**config.mk**
```make
export PLATFORM = asap7
export DESIGN_NAME = booth_r4_seq_mul
export DESIGN_NICKNAME = d
export VERILOG_FILES = /design/src/rtl/mul_pkg.sv /design/src/rtl/booth_r4_recode.sv /design/src/rtl/booth_r4_seq_mul.sv
export SDC_FILE = /design/constraint.sdc
export NUM_CORES = 1
export LEC_CHECK = 0
export BUFFER_PORTS_ARGS = -buffer_cell BUFx2_ASAP7_75t_R
export CAP_MARGIN = 20
export CORE_UTILIZATION = 45
export CORNER = TC
export DETAILED_ROUTE_END_ITERATION = 16
export PLACE_DENSITY = 0.77
export SLEW_MARGIN = 15
export SYNTH_ARGS = -nofsm -noshare
export SYNTH_HDL_FRONTEND = slang
export SYNTH_SLANG_ARGS = --single-unit
```
**constraint.sdc**
```tcl
# times in ps, capacitances in fF
create_clock -name clock -period 780 [get_ports clock]
set_input_delay 78 -clock clock [delete_from_list [all_inputs] [get_ports clock]]
set_output_delay 78 -clock clock [all_outputs]
set_load 3 [all_outputs]
```
**src/rtl/mul_pkg.sv**
```systemverilog
// Shared types for the sequential radix-4 Booth multiplier.
//   state_e     : control FSM state
//   digit_e     : recoded Booth digit in {0, +1, +2, -1, -2}
//   digit_count : number of radix-4 digits (and run cycles) for a given operand width
package mul_pkg;

    typedef enum logic [1:0] {
        StIdle,
        StRun,
        StDone
    } state_e;

    typedef enum logic [2:0] {
        DigZero,
        DigPos1,
        DigPos2,
        DigNeg1,
        DigNeg2
    } digit_e;

    // Operands are extended by two bits so the top digit also covers the sign/zero extension.
    function automatic int unsigned digit_count(input int unsigned width);
        return width / 2 + 1;
    endfunction

endpackage

```
**src/rtl/booth_r4_recode.sv**
```systemverilog
// Radix-4 Booth recoder: maps the multiplier bit triplet {q[2i+1], q[2i], q[2i-1]} to a digit.
// Ports:
//   triplet_i : 3-bit multiplier window
//   digit_o   : recoded digit
module booth_r4_recode
    import mul_pkg::*;
(
    input  logic [2:0] triplet_i,
    output digit_e     digit_o
);

    always_comb begin
        digit_o = DigZero;
        unique case (triplet_i)
            3'b001, 3'b010: digit_o = DigPos1;
            3'b011:         digit_o = DigPos2;
            3'b100:         digit_o = DigNeg2;
            3'b101, 3'b110: digit_o = DigNeg1;
            default:        digit_o = DigZero;
        endcase
    end

endmodule

```
**src/rtl/booth_r4_seq_mul.sv**
```systemverilog
// Sequential radix-4 Booth multiplier, one recoded digit per clock.
// Ports:
//   clock        : rising-edge clock
//   clear        : synchronous active-high reset
//   start        : request, honoured only while busy is low
//   signed_mode  : 1 = two's-complement operands, 0 = unsigned (latched with operands)
//   multiplicand : operand M
//   multiplier   : operand Q
//   busy         : multiplication in progress
//   done         : one-cycle pulse when product is updated
//   product      : M*Q mod 2^(2*WIDTH), held until the next completion
module booth_r4_seq_mul
    import mul_pkg::*;
#(
    parameter int unsigned WIDTH = 32
) (
    input  logic                 clock,
    input  logic                 clear,
    input  logic                 start,
    input  logic                 signed_mode,
    input  logic [WIDTH-1:0]     multiplicand,
    input  logic [WIDTH-1:0]     multiplier,
    output logic                 busy,
    output logic                 done,
    output logic [2*WIDTH-1:0]   product
);

    localparam int unsigned N    = digit_count(WIDTH);
    localparam int unsigned CntW = $clog2(N);
    localparam int unsigned XW   = WIDTH + 2;
    localparam logic [CntW-1:0] LastCnt = CntW'(N - 1);

    state_e               state_q, state_d;
    logic [CntW-1:0]      cnt_q, cnt_d;
    logic [XW-1:0]        m_q, m_d;
    logic [XW-1:0]        q_q, q_d;
    logic                 qm1_q, qm1_d;
    // Accumulator {hi, lo}: hi takes the digit add, lo collects bits shifted out of hi.
    logic [XW-1:0]        hi_q, hi_d;
    logic [WIDTH-1:0]     lo_q, lo_d;
    logic [2*WIDTH-1:0]   product_q, product_d;

    digit_e               digit;
    logic [XW-1:0]        mag;
    logic                 neg;
    logic [XW-1:0]        sum;

    booth_r4_recode u_recode (
        .triplet_i ({q_q[1:0], qm1_q}),
        .digit_o   (digit)
    );

    // Single add/sub: magnitude selected by the digit, negation as invert plus carry-in.
    // hi + d*M always fits XW signed bits, so modular XW-bit arithmetic is exact.
    always_comb begin
        mag = '0;
        neg = 1'b0;
        unique case (digit)
            DigPos1: mag = m_q;
            DigPos2: mag = {m_q[XW-2:0], 1'b0};
            DigNeg1: begin mag = m_q;                     neg = 1'b1; end
            DigNeg2: begin mag = {m_q[XW-2:0], 1'b0};     neg = 1'b1; end
            default: mag = '0;
        endcase
        sum = hi_q + (mag ^ {XW{neg}}) + XW'(neg);
    end

    always_comb begin
        state_d   = state_q;
        cnt_d     = cnt_q;
        m_d       = m_q;
        q_d       = q_q;
        qm1_d     = qm1_q;
        hi_d      = hi_q;
        lo_d      = lo_q;
        product_d = product_q;

        unique case (state_q)
            StIdle, StDone: begin
                if (start) begin
                    state_d = StRun;
                    m_d     = signed_mode ? {{2{multiplicand[WIDTH-1]}}, multiplicand}
                                          : {2'b00, multiplicand};
                    q_d     = signed_mode ? {{2{multiplier[WIDTH-1]}}, multiplier}
                                          : {2'b00, multiplier};
                    qm1_d   = 1'b0;
                    hi_d    = '0;
                    lo_d    = '0;
                    cnt_d   = '0;
                end else begin
                    state_d = StIdle;
                end
            end
            StRun: begin
                // Arithmetic shift of the accumulator by one radix-4 digit.
                hi_d  = {{2{sum[XW-1]}}, sum[XW-1:2]};
                lo_d  = {sum[1:0], lo_q[WIDTH-1:2]};
                q_d   = {2'b00, q_q[XW-1:2]};
                qm1_d = q_q[1];
                cnt_d = cnt_q + CntW'(1);
                if (cnt_q == LastCnt) begin
                    state_d = StDone;
                    // After N-1 shifts lo holds the low WIDTH bits; the last sum is unshifted.
                    product_d = {sum[WIDTH-1:0], lo_q};
                end
            end
            default: state_d = StIdle;
        endcase
    end

    always_ff @(posedge clock) begin
        if (clear) begin
            state_q   <= StIdle;
            cnt_q     <= '0;
            m_q       <= '0;
            q_q       <= '0;
            qm1_q     <= 1'b0;
            hi_q      <= '0;
            lo_q      <= '0;
            product_q <= '0;
        end else begin
            state_q   <= state_d;
            cnt_q     <= cnt_d;
            m_q       <= m_d;
            q_q       <= q_d;
            qm1_q     <= qm1_d;
            hi_q      <= hi_d;
            lo_q      <= lo_d;
            product_q <= product_d;
        end
    end

    assign busy    = (state_q == StRun);
    assign done    = (state_q == StDone);
    assign product = product_q;

endmodule

```
Word-level counts from Yosys, hierarchy flattened

Cells that the tools add are included.

Output and inout port bits: 66
Flip-flop bits (word level): 206
Logic and storage cells: 56

Reduce and logical (&&, ||, !) cells: 11
Mux-type cells: 18
Equality and inequality tests: 15
Bitwise gates (word level): 1
Add/subtract/negate cells: 3

Operators with widths:

| operator                                                                 | count |
|---|---|
| 34-bit case mux with 2 select lines                                      | 3 |
| 34-bit two-way mux                                                       | 4 |
| 32-bit case mux with 2 select lines                                      | 1 |
| 34-bit by 1-bit adder with 34-bit output                                 | 1 |
| 34-bit adder                                                             | 1 |
| 34-bit bitwise XOR                                                       | 1 |
| 32-bit two-way mux                                                       | 1 |
| 3-bit by 2-bit equality test with 1-bit output (second input constant)   | 4 |
| 3-bit equality test (second input constant)                              | 4 |
| 3-bit case mux with 4 select lines                                       | 1 |
| 2-bit OR reduction                                                       | 6 |
| 5-bit case mux with 2 select lines                                       | 1 |
| 3-bit by 1-bit equality test with 1-bit output (second input constant)   | 2 |
| 2-bit AND reduction                                                      | 3 |
| 5-bit by 1-bit adder with 5-bit output (second input constant)           | 1 |
| 5-bit equality test (second input constant)                              | 1 |
| 5-bit two-way mux                                                        | 1 |
| 2-bit case mux with 2 select lines                                       | 1 |
| 1-bit two-way mux                                                        | 3 |
| 2-bit by 1-bit equality test with 1-bit output (second input constant)   | 1 |
| 2-bit equality test (second input constant)                              | 1 |
| 2-bit logical NOT                                                        | 1 |
| 2-bit two-way mux                                                        | 1 |
| 2-bit by 1-bit inequality test with 1-bit output (second input constant) | 1 |
| other kinds (3)                                                          | 3 |

Logic depth before layout (Yosys ltp)

Gate-level depths: netlist of the first run.

Depth after elaboration: 10
Depth in mapped cells: 16
Depth with buffers taken out: 14

Modules after synthesis

Synthesis of the first run repeated with hierarchy kept, for this count alone.

Cell total of the unflattened synthesis: 1422
Area total of the unflattened synthesis: 177.249 µm²

By module, submodules not included:

| module           | cells each | area an instance (µm²) | seq. area each (µm²) | instances |
|---|---|---|---|---|
| booth_r4_seq_mul | 1415       | 176.549                | 58.903               | 1 |
| booth_r4_recode  | 7          | 0.700                  | 0.000                | 1 |

Least setup slack after synthesis of the first run

OpenSTA, ideal clock, no wires.

Path type: register to register
Start: reg qm1_q
End: reg product_q[58], in the netlist product[58]
Path buffers: 2
Required time: 759.9 ps
Path slack: 272.7 ps
Cell stages (with the launch flop): 17
Arrival: 487.2 ps
Cell sequence: DFFHQNx1 -> BUFx4f -> AND2x2 -> AND2x2 -> AO221x1 -> BUFx3 -> FAx1 -> INVx1 -> AOI221x1 -> MAJx2 -> OA31x2 -> OA21x2 -> OAI21x1 -> AO32x1 -> AO21x1 -> XNOR2x2 -> OA211x2

Word-level cells in the longest chain between the ends: 9

RTL lines:

| what                                                                            | line                    | text |
|---|---|---|
| start, declared                                                                 | booth_r4_seq_mul.sv:37  | `logic qm1_q, qm1_d;` |
| start signal, assigned                                                          | booth_r4_seq_mul.sv:126 | `qm1_q <= qm1_d;` |
| 3-bit equality test (tied with other cells)                                     | booth_r4_recode.sv:14   | `unique case (triplet_i)` |
| 2-bit OR reduction                                                              | booth_r4_recode.sv:14   |  |
| 3-bit case mux with 4 select lines *                                            | booth_r4_recode.sv:14   |  |
| 3-bit by 2-bit equality test with 1-bit output (tied with other cells)          | booth_r4_seq_mul.sv:58  | `unique case (digit)` |
| 2-bit OR reduction (no source line)                                             | n/a                     |  |
| 34-bit case mux with 2 select lines / 1-bit two-way mux (equally long branches) | booth_r4_seq_mul.sv:58  |  |
| 34-bit bitwise XOR                                                              | booth_r4_seq_mul.sv:65  | `sum = hi_q + (mag ^ {XW{neg}}) + XW'(neg);` |
| 34-bit adder                                                                    | booth_r4_seq_mul.sv:65  |  |
| 34-bit by 1-bit adder with 34-bit output *                                      | booth_r4_seq_mul.sv:65  |  |
| end signal, assigned                                                            | booth_r4_seq_mul.sv:129 | `product_q <= product_d;` |
| end, declared                                                                   | booth_r4_seq_mul.sv:41  | `logic [2*WIDTH-1:0] product_q, product_d;` |

Every way passes the cells marked *; elsewhere a longest branch is shown, timed or not.
A chain may end at the register's enable or synchronous reset.

Worst setup path in the final report of the first run

Start: reg q_q[0]
End: reg product_q[60], in the netlist product[60]

Word-level cells in the longest chain between the ends: 9

RTL lines:

| what                                                                            | line                    | text |
|---|---|---|
| start, declared                                                                 | booth_r4_seq_mul.sv:36  | `logic [XW-1:0] q_q, q_d;` |
| start signal, assigned                                                          | booth_r4_seq_mul.sv:125 | `q_q <= q_d;` |
| 3-bit equality test (tied with other cells)                                     | booth_r4_recode.sv:14   |  |
| 2-bit OR reduction                                                              | booth_r4_recode.sv:14   |  |
| 3-bit case mux with 4 select lines *                                            | booth_r4_recode.sv:14   |  |
| 3-bit by 2-bit equality test with 1-bit output (tied with other cells)          | booth_r4_seq_mul.sv:58  |  |
| 2-bit OR reduction (no source line)                                             | n/a                     |  |
| 34-bit case mux with 2 select lines / 1-bit two-way mux (equally long branches) | booth_r4_seq_mul.sv:58  |  |
| 34-bit bitwise XOR                                                              | booth_r4_seq_mul.sv:65  |  |
| 34-bit adder                                                                    | booth_r4_seq_mul.sv:65  |  |
| 34-bit by 1-bit adder with 34-bit output *                                      | booth_r4_seq_mul.sv:65  |  |

Marked as above.

==> key figures, run 1 <==
Run status
  • Result of the run: finished, final reports clean

Critical path
  • Max FO, Critical Path: 16
  • CP Capture Type: flop
  • Critical path type: reg2reg
  • Worst EP required: 862 ps
  • Startpoint types: flop
  • Arr. time, crit path: 689 ps

Die
  • I/O pin count: 134
  • Die W: 21.76 um
  • Die Area: 473.6 sq um
  • Die height: 21.76 um
  • Initial cell density of the core: 0.4588
  • Row count: 72
  • Core area: 383.2 sq um

Global routing
  • Pin count of the biggest net entering global routing: 95
  • GR Util M3: 0.1645
  • M2 GRT Util: 0.2344
  • Gr usage total: 0.09049
  • GR Layer Usage M4: 0.02184
  • Grt ovf: 0
  • Vias in the first global route: 11200
  • First-pass GRT wire length: 5749 um
  • Busiest layer in global routing: M2

Timing
  • Fmax: 1.649 GHz
  • RSZ-0062 raised after global routing: no
  • Endpoints failing hold: 0
  • Slew @ Worst Pin: 286.3 ps
  • Relative slew slack: 0.1053
  • Clock skew: 8.874 ps
  • Final TNS setup: 0 ps
  • Final Slew Violations: 0
  • Final min period: 606.6 ps
  • Finish-stage setup viols: 0
  • Period Utilization, post-route: 0.7776

Hold path
  • Hold Crit Class: in2reg

Detailed routing
  • Pre-antenna DRT Iters: 4
  • DRC viols: 0
  • Routed len/inst: 2.240 um
  • Wirelength, routed: 3656 um
  • Vias per cell: 7.760
  • DR iter-0 viols: 351
  • Antenna-violating nets left: 0
  • Via count: 12670

Synth
  • Adder-Cell Fraction of Synth Area: 0.01982
  • Simple-Gate Fraction of Synth Area: 0.1799
  • Largest cells by area after synthesis: DFFHQNx1, OA211x2, AO32x1
  • Synth cell types: 45
  • Most common cell in the synthesized netlist: DFFHQNx1
  • Ys Warns: 1
  • Synthesized area per cell: 0.1253 sq um
  • Syn nets: 1472
  • Post-synthesis compound-gate area fraction: 0.2856
  • Sequential share of the synthesized area: 0.3351
  • Synth area leader: DFFHQNx1
  • Xor and xnor area share after synthesis: 0.08253
  • FF+latch count, synth: 202
  • Main combinational cell family by area after synthesis: compound AO/OA/AOI/OAI gates
  • Syn Std Cell Area: 175.8 sq um
  • Async SR Flop Fraction: 0
  • Commonest cells post-synth: DFFHQNx1, INVx1, OA211x2, AO32x1
  • Area share of the largest cell type after synthesis: 0.3351
  • Top_reg_cell synth: DFFHQNx1
  • Mapped Cells: 1403

Power and ir drop
  • Pwr Density: 4012 nW/um^2
  • Sw Ratio: 0.2699
  • Worst vdd rail ir drop: 1.667 mV
  • Sequential power share: 0.441
  • Lkg Pwr: 0.1847 uW
  • Clock power share: 0.369
  • Pwr Total: 759.9 uW
  • Combinational power share: 0.190
  • Switching power: 205.1 uW
  • Cell Int Power: 554.7 uW

Finish
  • Share of layout cells above drive strength 1: 0.4301
  • Post-Route Utilization: 0.4944
  • Design area: 189.4 sq um
  • Fill count: 1963
  • Area occupied by multi-input gates: 99.83 sq um
  • Seq. cell area: 58.93 sq um
  • Layout area overhead: 7.772%
  • Fin nets: 1538
  • # diodes: 0

Place
  • GP Congestion: 0.5910
  • Dpl hpwl: 2615 um
  • Placement Cell Area: 182.4 sq um
  • Port Buffer Count: 133

Clocking
  • Num CTS Buffers: 25
  • Clk slew on worst S/H paths: 16 ps
  • CTS Sinks: 202
  • Post-CTS setup buffers: 0
  • Post_cts resized: 0
  • Clk root buf: BUFx4
  • Htree depth: 1
  • Hold buffers post-CTS: 0
  • Clock buffer depth: 3
  • Clk Latency, worst-skew pair: 101 ps
  • CTS tree: built

Job
  • Max cap viols: 0
==> critical path: stages (launching register included) <==
cell and delay (ps):
DFFHQNx1 94, AND2x2 56, AND2x2 64, AO221x1 54
FAx1 34, INVx1 18, AOI221x1 17, MAJx2 39
OA31x2 28, OA21x2 32, OA221x2 40, OAI21x1 35
AO21x1 27, XNOR2x2 36, AOI21x1 11
==> path summary, 6_finish.rpt <==
check / from / end / slack, ps / depth (start not counted)
worst min-delay path: multiplicand[1] / m_q[1] / 11 / 2
worst max register to register: q_q[0] / product[60] / 173 / 14
worst min register to register: cnt_q[4] / cnt_q[4] / 66 / 2
worst max-delay path: q_q[0] / product[60] / 173 / 14
==> flip-flops by register name, indices dropped and copies added, names as in the netlist <==
name,flops
product,64
m_q,33
q_q,33
hi_q,32
lo_q,32
cnt_q,5
state_q,2
qm1_q,1
==> stage by stage <==
stage | cells | hold WS, ps | worst slack [ps]
3_5_place_dp | 1586 | 65.73 | 178.5
2_1_floorplan | 1403 | 63.84 | 272.7
6_report | 1632 | 10.95 | 173.4
5_1_grt | 1632 | 4.638 | 157.1
3_3_place_gp | 1586 | 64.78 | 184.3
4_1_cts | 1632 | 7.266 | 176.5
==> logic make-up (layout without fill, tap and decap cells) <==
family,count (synthesis),in the layout
compound gates,426,426
xor+xnor,90,90
simple gates,355,355
flops,202,202
fa+ha+maj,26,26
buf+inv,304,389
==> layout make-up <==
cell class | count | share of cell area
repair buffers | 143 | 0.05611
flip-flops and latches | 202 | 0.3111
well taps | 144 | 0.02217
clock inverters | 1 | 0.0006157
multi-input cells | 897 | 0.5270
clock buffers | 45 | 0.03640
inverters | 200 | 0.04664
==> per-layer routing <==
metal  part of all wire  vias up  wire [um]
M6                    0        0          0
M2                 0.42     6867       1551
M4                 0.10      103        365
M7                    0        -          0
M5                0.031        0        115
M3                 0.44      720       1623
M1                    -     4975          -
==> power groups by stage <==
stage,logic (uW),clock network [uW],registers (uW)
CTS,144,283,335
global route,152,294,335
floorplan,132,0,342
finish,145,280,335
global placement,143,0,345
detailed placement,144,0,345
==> layout by cell type, fill, tap and decap left out, drive strengths merged, types with 25 or more instances in the layout <==
cell type  Yosys  routed
NAND2         47      47
OR2           60      60
XOR2          41      41
OA21          69      69
AND2          86      86
AO21          60      60
MAJ           25      25
OR3           44      44
AO32          90      90
DFFHQN       202     202
BUF          104     188
NOR2          61      61
XNOR2         49      49
OAI21         27      27
AND3          29      29
INV          200     201
OA211         99      99
(Power assumes the default switching activity.)
==> run 2, diff against run 1 <==
==> constraint.sdc (replaced) <==
# times in ps, capacitances in fF
create_clock -name clock -period 575 [get_ports clock]
set_input_delay 57.5 -clock clock [delete_from_list [all_inputs] [get_ports clock]]
set_output_delay 57.5 -clock clock [all_outputs]
set_load 3 [all_outputs]
==> run 2 against run 1 <==
Against the previous run: register-to-register slack lost 120 ps; first-iteration DRC count rose by 0.57%; routed wire length is 1.7% higher; critical path depth is 2 lower; core utilization grew 0.86 points.
==> key figures, run 2 (synthesized netlist as in run 1, its figures left out) <==
Detailed routing
  • DRC viols: 0
  • Wirelength, routed: 3719 um
  • Routed len/inst: 2.219 um
  • Pre-antenna DRT Iters: 5
  • Via count: 12810
  • DR iter-0 viols: 353
  • Vias per cell: 7.646
  • Antenna-violating nets left: 0

Global routing
  • Grt ovf: 0
  • Gr usage total: 0.09144
  • First-pass GRT wire length: 5817 um
  • Vias in the first global route: 11520
  • Pin count of the biggest net entering global routing: 101

Finish
  • Commonest non-fill, non-tap cell in the layout: DFFHQNx1
  • Share of layout cells above drive strength 1: 0.4465
  • # diodes: 0
  • Most frequent cells in the layout: DFFHQNx1, INVx1, BUFx2
  • Fin nets: 1585
  • Design area: 192.7 sq um
  • Non-Filler Instances: 1676
  • Layout area overhead: 9.638%
  • Max FFs per register: 64

Clocking
  • Clk slew on worst S/H paths: 15 ps
  • CTS tree: built
  • Clk Latency, worst-skew pair: 101 ps
  • Clock buffer depth: 3
  • Clk root buf: BUFx4
  • Post_cts resized: 0
  • Num CTS Buffers: 25
  • Htree depth: 1
  • CTS Sinks: 202

Critical path
  • Critical Path Source: q_q[1]
  • CP Capture Type: flop
  • Max FO, Critical Path: 38
  • Arr. time, crit path: 600 ps
  • Critical Path, Cell by Cell: BUFx3 -> XOR2x2 -> AO32x1 -> OR3x1 -> AND2x2 -> OR2x2 -> OR5x1 -> OA221x2 -> OAI21x1 -> AO21x1 -> XNOR2x2 -> AOI21x1
  • Worst EP required: 656 ps
  • RR Startpoint: q_q[1]
  • Largest delay share family, worst path: compound AO/OA/AOI/OAI gates
  • Startpoint types: flop
  • Worst path buffer plus inverter count: 1
  • Worst reg2reg setup slack: 56 ps
  • Worst path slowest cell: DFFHQNx2
  • Critical path type: reg2reg
  • CP max stage delay: 75 ps

Place
  • Port Buffer Count: 133
  • Placement Cell Area: 183.6 sq um
  • Placed cell count: 1598
  • Worst slack at placement: 57.58 ps
  • Dpl hpwl: 2640 um
  • GP Congestion: 0.6047

Timing
  • Final TNS setup: 0 ps
  • Endpoints failing hold: 0
  • Finish-stage setup viols: 0
  • Fmax: 1.926 GHz
  • Final WS setup: 55.68 ps
  • Period Utilization, post-route: 0.9032
  • RSZ-0062 raised after global routing: no
  • Relative slew slack: 0.3670
  • Final min period: 519.3 ps
  • Final Slew Violations: 0
  • Slew @ Worst Pin: 202.6 ps
  • Clock skew: 9.733 ps

Power and ir drop
  • Clock power share: 0.352
  • Pwr Density: 5260 nW/um^2
  • Switching power: 277.0 uW
  • Sw Ratio: 0.2733
  • Lkg Pwr: 0.1891 uW
  • Cell Int Power: 736.4 uW
  • Combinational power share: 0.200
  • Sequential power share: 0.448
  • Worst vdd rail ir drop: 1.962 mV

Die
  • Die W: 21.76 um
  • Die Area: 473.6 sq um
  • I/O pin count: 134
  • Core area: 383.2 sq um
  • Initial cell density of the core: 0.4588
  • Die height: 21.76 um
  • Row count: 72

Hold path
  • Hold Crit Class: in2reg
  • Hold path start: multiplier[0]

Job
  • Max cap viols: 0

Run status
  • Result of the run: finished, final reports clean
[run 2: cell type report]
cell class                 count  area [sq um]
tap                          144         4.199
inverter                     200         8.835
timing repair buffer         190         14.49
clock inverter                 1        0.1166
multi-input combinational    897         99.83
sequential                   202         58.93
fill                        1880         190.4
clock buffer                  42         6.313
[run 2: metal layers]
layer / vias to the layer above / global-route usage / wire [um]
M7: - / 0 / 0
M6: 0 / 0 / 0
M5: 0 / 0.02243 / 115
M4: 102 / 0.02135 / 334
M3: 727 / 0.1664 / 1643
M2: 6921 / 0.2376 / 1625
M1: 5064 / - / -
[run 2: timing repair]
| action | 4_1_cts | 5_1_grt |
|---|---|---|
| setup buffers | 0 | 0 |
| endpoints found under the hold margin | 32 | 1 |
| hold buffers | 32 | 1 |
[run 2: power by group through the flow]
stage,Clock [uW],Sequential (uW),Combinational [uW]
after CTS,361,454,202
after global placement,0,467,196
after detailed placement,0,467,198
final,357,454,203
after global routing,375,454,212
after floorplan,0,464,180
[run 2: path summary, 6_finish.rpt]
check	cells past startpoint	to
min	3	q_q[0]
min reg2reg	2	cnt_q[4]
max reg2reg	12	product[60]
max	12	product[60]
[run 2: metrics by stage]
stage / hold WS [ps] / utilization / total power [uW]
after global routing: 1.288 / 0.5030 / 1041
after detailed placement: 65.61 / 0.4791 / 665.4
after global placement: 64.80 / 0.4791 / 663.3
after CTS: 1.791 / 0.5020 / 1017
final: 7.062 / 0.5030 / 1014
after floorplan: 63.84 / - / 643.6
[run 2: tightest hold or removal path, cell delays in order]
cell	delay, ps
BUFx2	15
AO32x1	21
OA21x2	24
==> run 3, diff against run 2 <==
--- a/config.mk
+++ b/config.mk
@@ -6,11 +6,10 @@
 export NUM_CORES = 1
 export LEC_CHECK = 0
 export BUFFER_PORTS_ARGS = -buffer_cell BUFx2_ASAP7_75t_R
-export CAP_MARGIN = 20
-export CORE_UTILIZATION = 45
+export CORE_UTILIZATION = 44
 export CORNER = TC
 export DETAILED_ROUTE_END_ITERATION = 16
-export PLACE_DENSITY = 0.77
+export PLACE_DENSITY = 0.76
 export SLEW_MARGIN = 15
 export SYNTH_ARGS = -nofsm -noshare
 export SYNTH_HDL_FRONTEND = slang
==> constraint.sdc (replaced) <==
# times in ps, capacitances in fF
create_clock -name clock -period 525 [get_ports clock]
set_input_delay 52.5 -clock clock [delete_from_list [all_inputs] [get_ports clock]]
set_output_delay 52.5 -clock clock [all_outputs]
set_load 3 [all_outputs]
==> run 3 against run 2 <==
Against the previous run: clock skew rose by 1.3 ps; fmax rose by 2.4%; sequential share of layout area fell by 0.17 points; critical path depth rose by 2; critical endpoint is now product[58]; largest power group unchanged.
==> key figures, run 3 (synthesized netlist as in run 1, its figures left out) <==
Critical path
  • R2r worst-path depth: 14
  • RR Startpoint: q_q[1]
  • RR Endpoint: product[58]
  • Arr. time, crit path: 598 ps
  • Critical path type: reg2reg
  • Worst reg2reg setup slack: 18 ps
  • CP Capture Type: flop
  • Critical Path, Cell by Cell: BUFx4f -> OR3x1 -> OAI21x1 -> FAx1 -> INVx1 -> AOI221x1 -> MAJx2 -> OA31x2 -> OA21x2 -> OAI21x1 -> AO32x1 -> AO21x1 -> XNOR2x2 -> OA211x2
  • Startpoint types: flop
  • Worst path slowest cell: DFFHQNx2
  • CP dominant cell by count: OAI21x1
  • CP max stage delay: 78 ps
  • Worst EP required: 615 ps
  • Max FO, Critical Path: 22

Power and ir drop
  • Cell Int Power: 798.5 uW
  • Worst vdd rail ir drop: 1.788 mV
  • Sw Ratio: 0.2737
  • Combinational power share: 0.204
  • Pwr Density: 5674 nW/um^2
  • Pwr Total: 1100 uW
  • Clock power share: 0.344
  • Switching power: 301.0 uW
  • Sequential power share: 0.452
  • Lkg Pwr: 0.1900 uW

Detailed routing
  • Vias per cell: 7.538
  • Via count: 12770
  • Pre-antenna DRT Iters: 4
  • Antenna-violating nets left: 0
  • Wirelength, routed: 3608 um
  • DRC viols: 0
  • Routed len/inst: 2.130 um
  • DR iter-0 viols: 393

Clocking
  • CTS Sinks: 202
  • Htree depth: 1
  • Clk slew on worst S/H paths: 16 ps
  • Num CTS Buffers: 25
  • Clock buffer depth: 3
  • Clk Latency, worst-skew pair: 103 ps
  • Clk root buf: BUFx4
  • CTS tree: built

Hold path
  • Hold Crit Class: in2reg
  • Hold path cells: 3
  • Hold path start: multiplicand[30]
  • Hold EP: m_q[30]

Die
  • I/O pin count: 134
  • Initial cell density of the core: 0.4476
  • Core area: 392.7 sq um
  • Row count: 73
  • Die W: 21.99 um
  • Die height: 21.99 um
  • Die Area: 483.4 sq um

Timing
  • Period Utilization, post-route: 0.9663
  • Endpoints failing hold: 0
  • Relative slew slack: 0.1679
  • Finish-stage setup viols: 0
  • Slew @ Worst Pin: 266.3 ps
  • Final TNS setup: 0 ps
  • Final Slew Violations: 0
  • Clock skew: 11.01 ps
  • Final min period: 507.3 ps
  • Final WS setup: 17.70 ps
  • RSZ-0062 raised after global routing: no
  • Fmax: 1.971 GHz

Finish
  • Post-Route Utilization: 0.4935
  • Commonest non-fill, non-tap cell in the layout: DFFHQNx1
  • Design area: 193.8 sq um
  • # diodes: 0
  • Max FFs per register: 64
  • Most frequent cells in the layout: DFFHQNx1, INVx1, BUFx2
  • Fin nets: 1603
  • Share of layout cells above drive strength 1: 0.4522
  • Fill count: 1957
  • Layout area overhead: 10.26%

Run status
  • Result of the run: finished, final reports clean

Job
  • Max cap viols: 0

Global routing
  • First-pass GRT wire length: 5733 um
  • Vias in the first global route: 11460
  • Gr usage total: 0.08831
  • Pin count of the biggest net entering global routing: 183
  • Grt ovf: 0

Place
  • Port Buffer Count: 133
  • Dpl hpwl: 2583 um
  • GP Congestion: 0.5834
  • Worst slack at placement: 12.16 ps
  • Placement Cell Area: 184.0 sq um
-- run 3: per-stage QoR --
stage / std cells / hold slack, ps
2_1_floorplan: 1403 / 63.84
6_report: 1694 / 5.798
3_3_place_gp: 1603 / 65.38
3_5_place_dp: 1603 / 66.90
4_1_cts: 1689 / 1.676
5_1_grt: 1694 / 0.08396
-- run 3: how the worst max path moves through the flow --
stage,endpoint,cells past startpoint,slack [ps],start
finish,product[58],14,18,q_q[1]
global route,product[58],14,4,q_q[1]
CTS,product[58],14,13,q_q[1]
detailed placement,product[62],14,12,q_q[1]
global placement,product[62],14,18,q_q[1]
floorplan,product[58],16,18,qm1_q
-- run 3: critical path: cells and delay by family, from the launching register on --
kind / cells / cell delay [ps]
flip-flops: 1 / 77
adder cells (fa/ha/maj): 2 / 68
AO/OA/AOI/OAI: 8 / 210
buffers and inverters: 2 / 61
XOR/XNOR: 1 / 38
AND/OR/NAND/NOR: 1 / 39
-- run 3: final cells by class --
type	instances	area, sq um	area share
flip-flops and latches	202	58.93	0.3041
clock inverters	2	0.1895	0.0009780
multi-input cells	897	99.83	0.5151
repair buffers	208	15.79	0.08147
inverters	200	8.835	0.04559
clock buffers	39	5.978	0.03084
well taps	146	4.257	0.02197
-- run 3: power groups by stage --
stage          clock network (uW)  logic (uW)  registers [uW]
4_1_cts                       384         223             497
3_5_place_dp                    0         217             512
6_report                      378         224             497
2_1_floorplan                   0         197             508
5_1_grt                       400         235             497
3_3_place_gp                    0         214             511
-- run 3: what timing repair did --
item                                   4_1_cts  5_1_grt
hold buffers                                45        5
resized for setup                            0        1
setup endpoints to repair                    0        2
setup buffers                                0        0
endpoints found under the hold margin       43        5
-- run 3: layer usage --
layer / global-route usage / routed length (um) / up-vias
M7: 0 / 0 / -
M3: 0.1607 / 1581 / 667
M4: 0.02037 / 330 / 114
M2: 0.2292 / 1576 / 6887
M1: - / - / 5102
M5: 0.02226 / 119 / 0
M6: 0 / 0 / 0
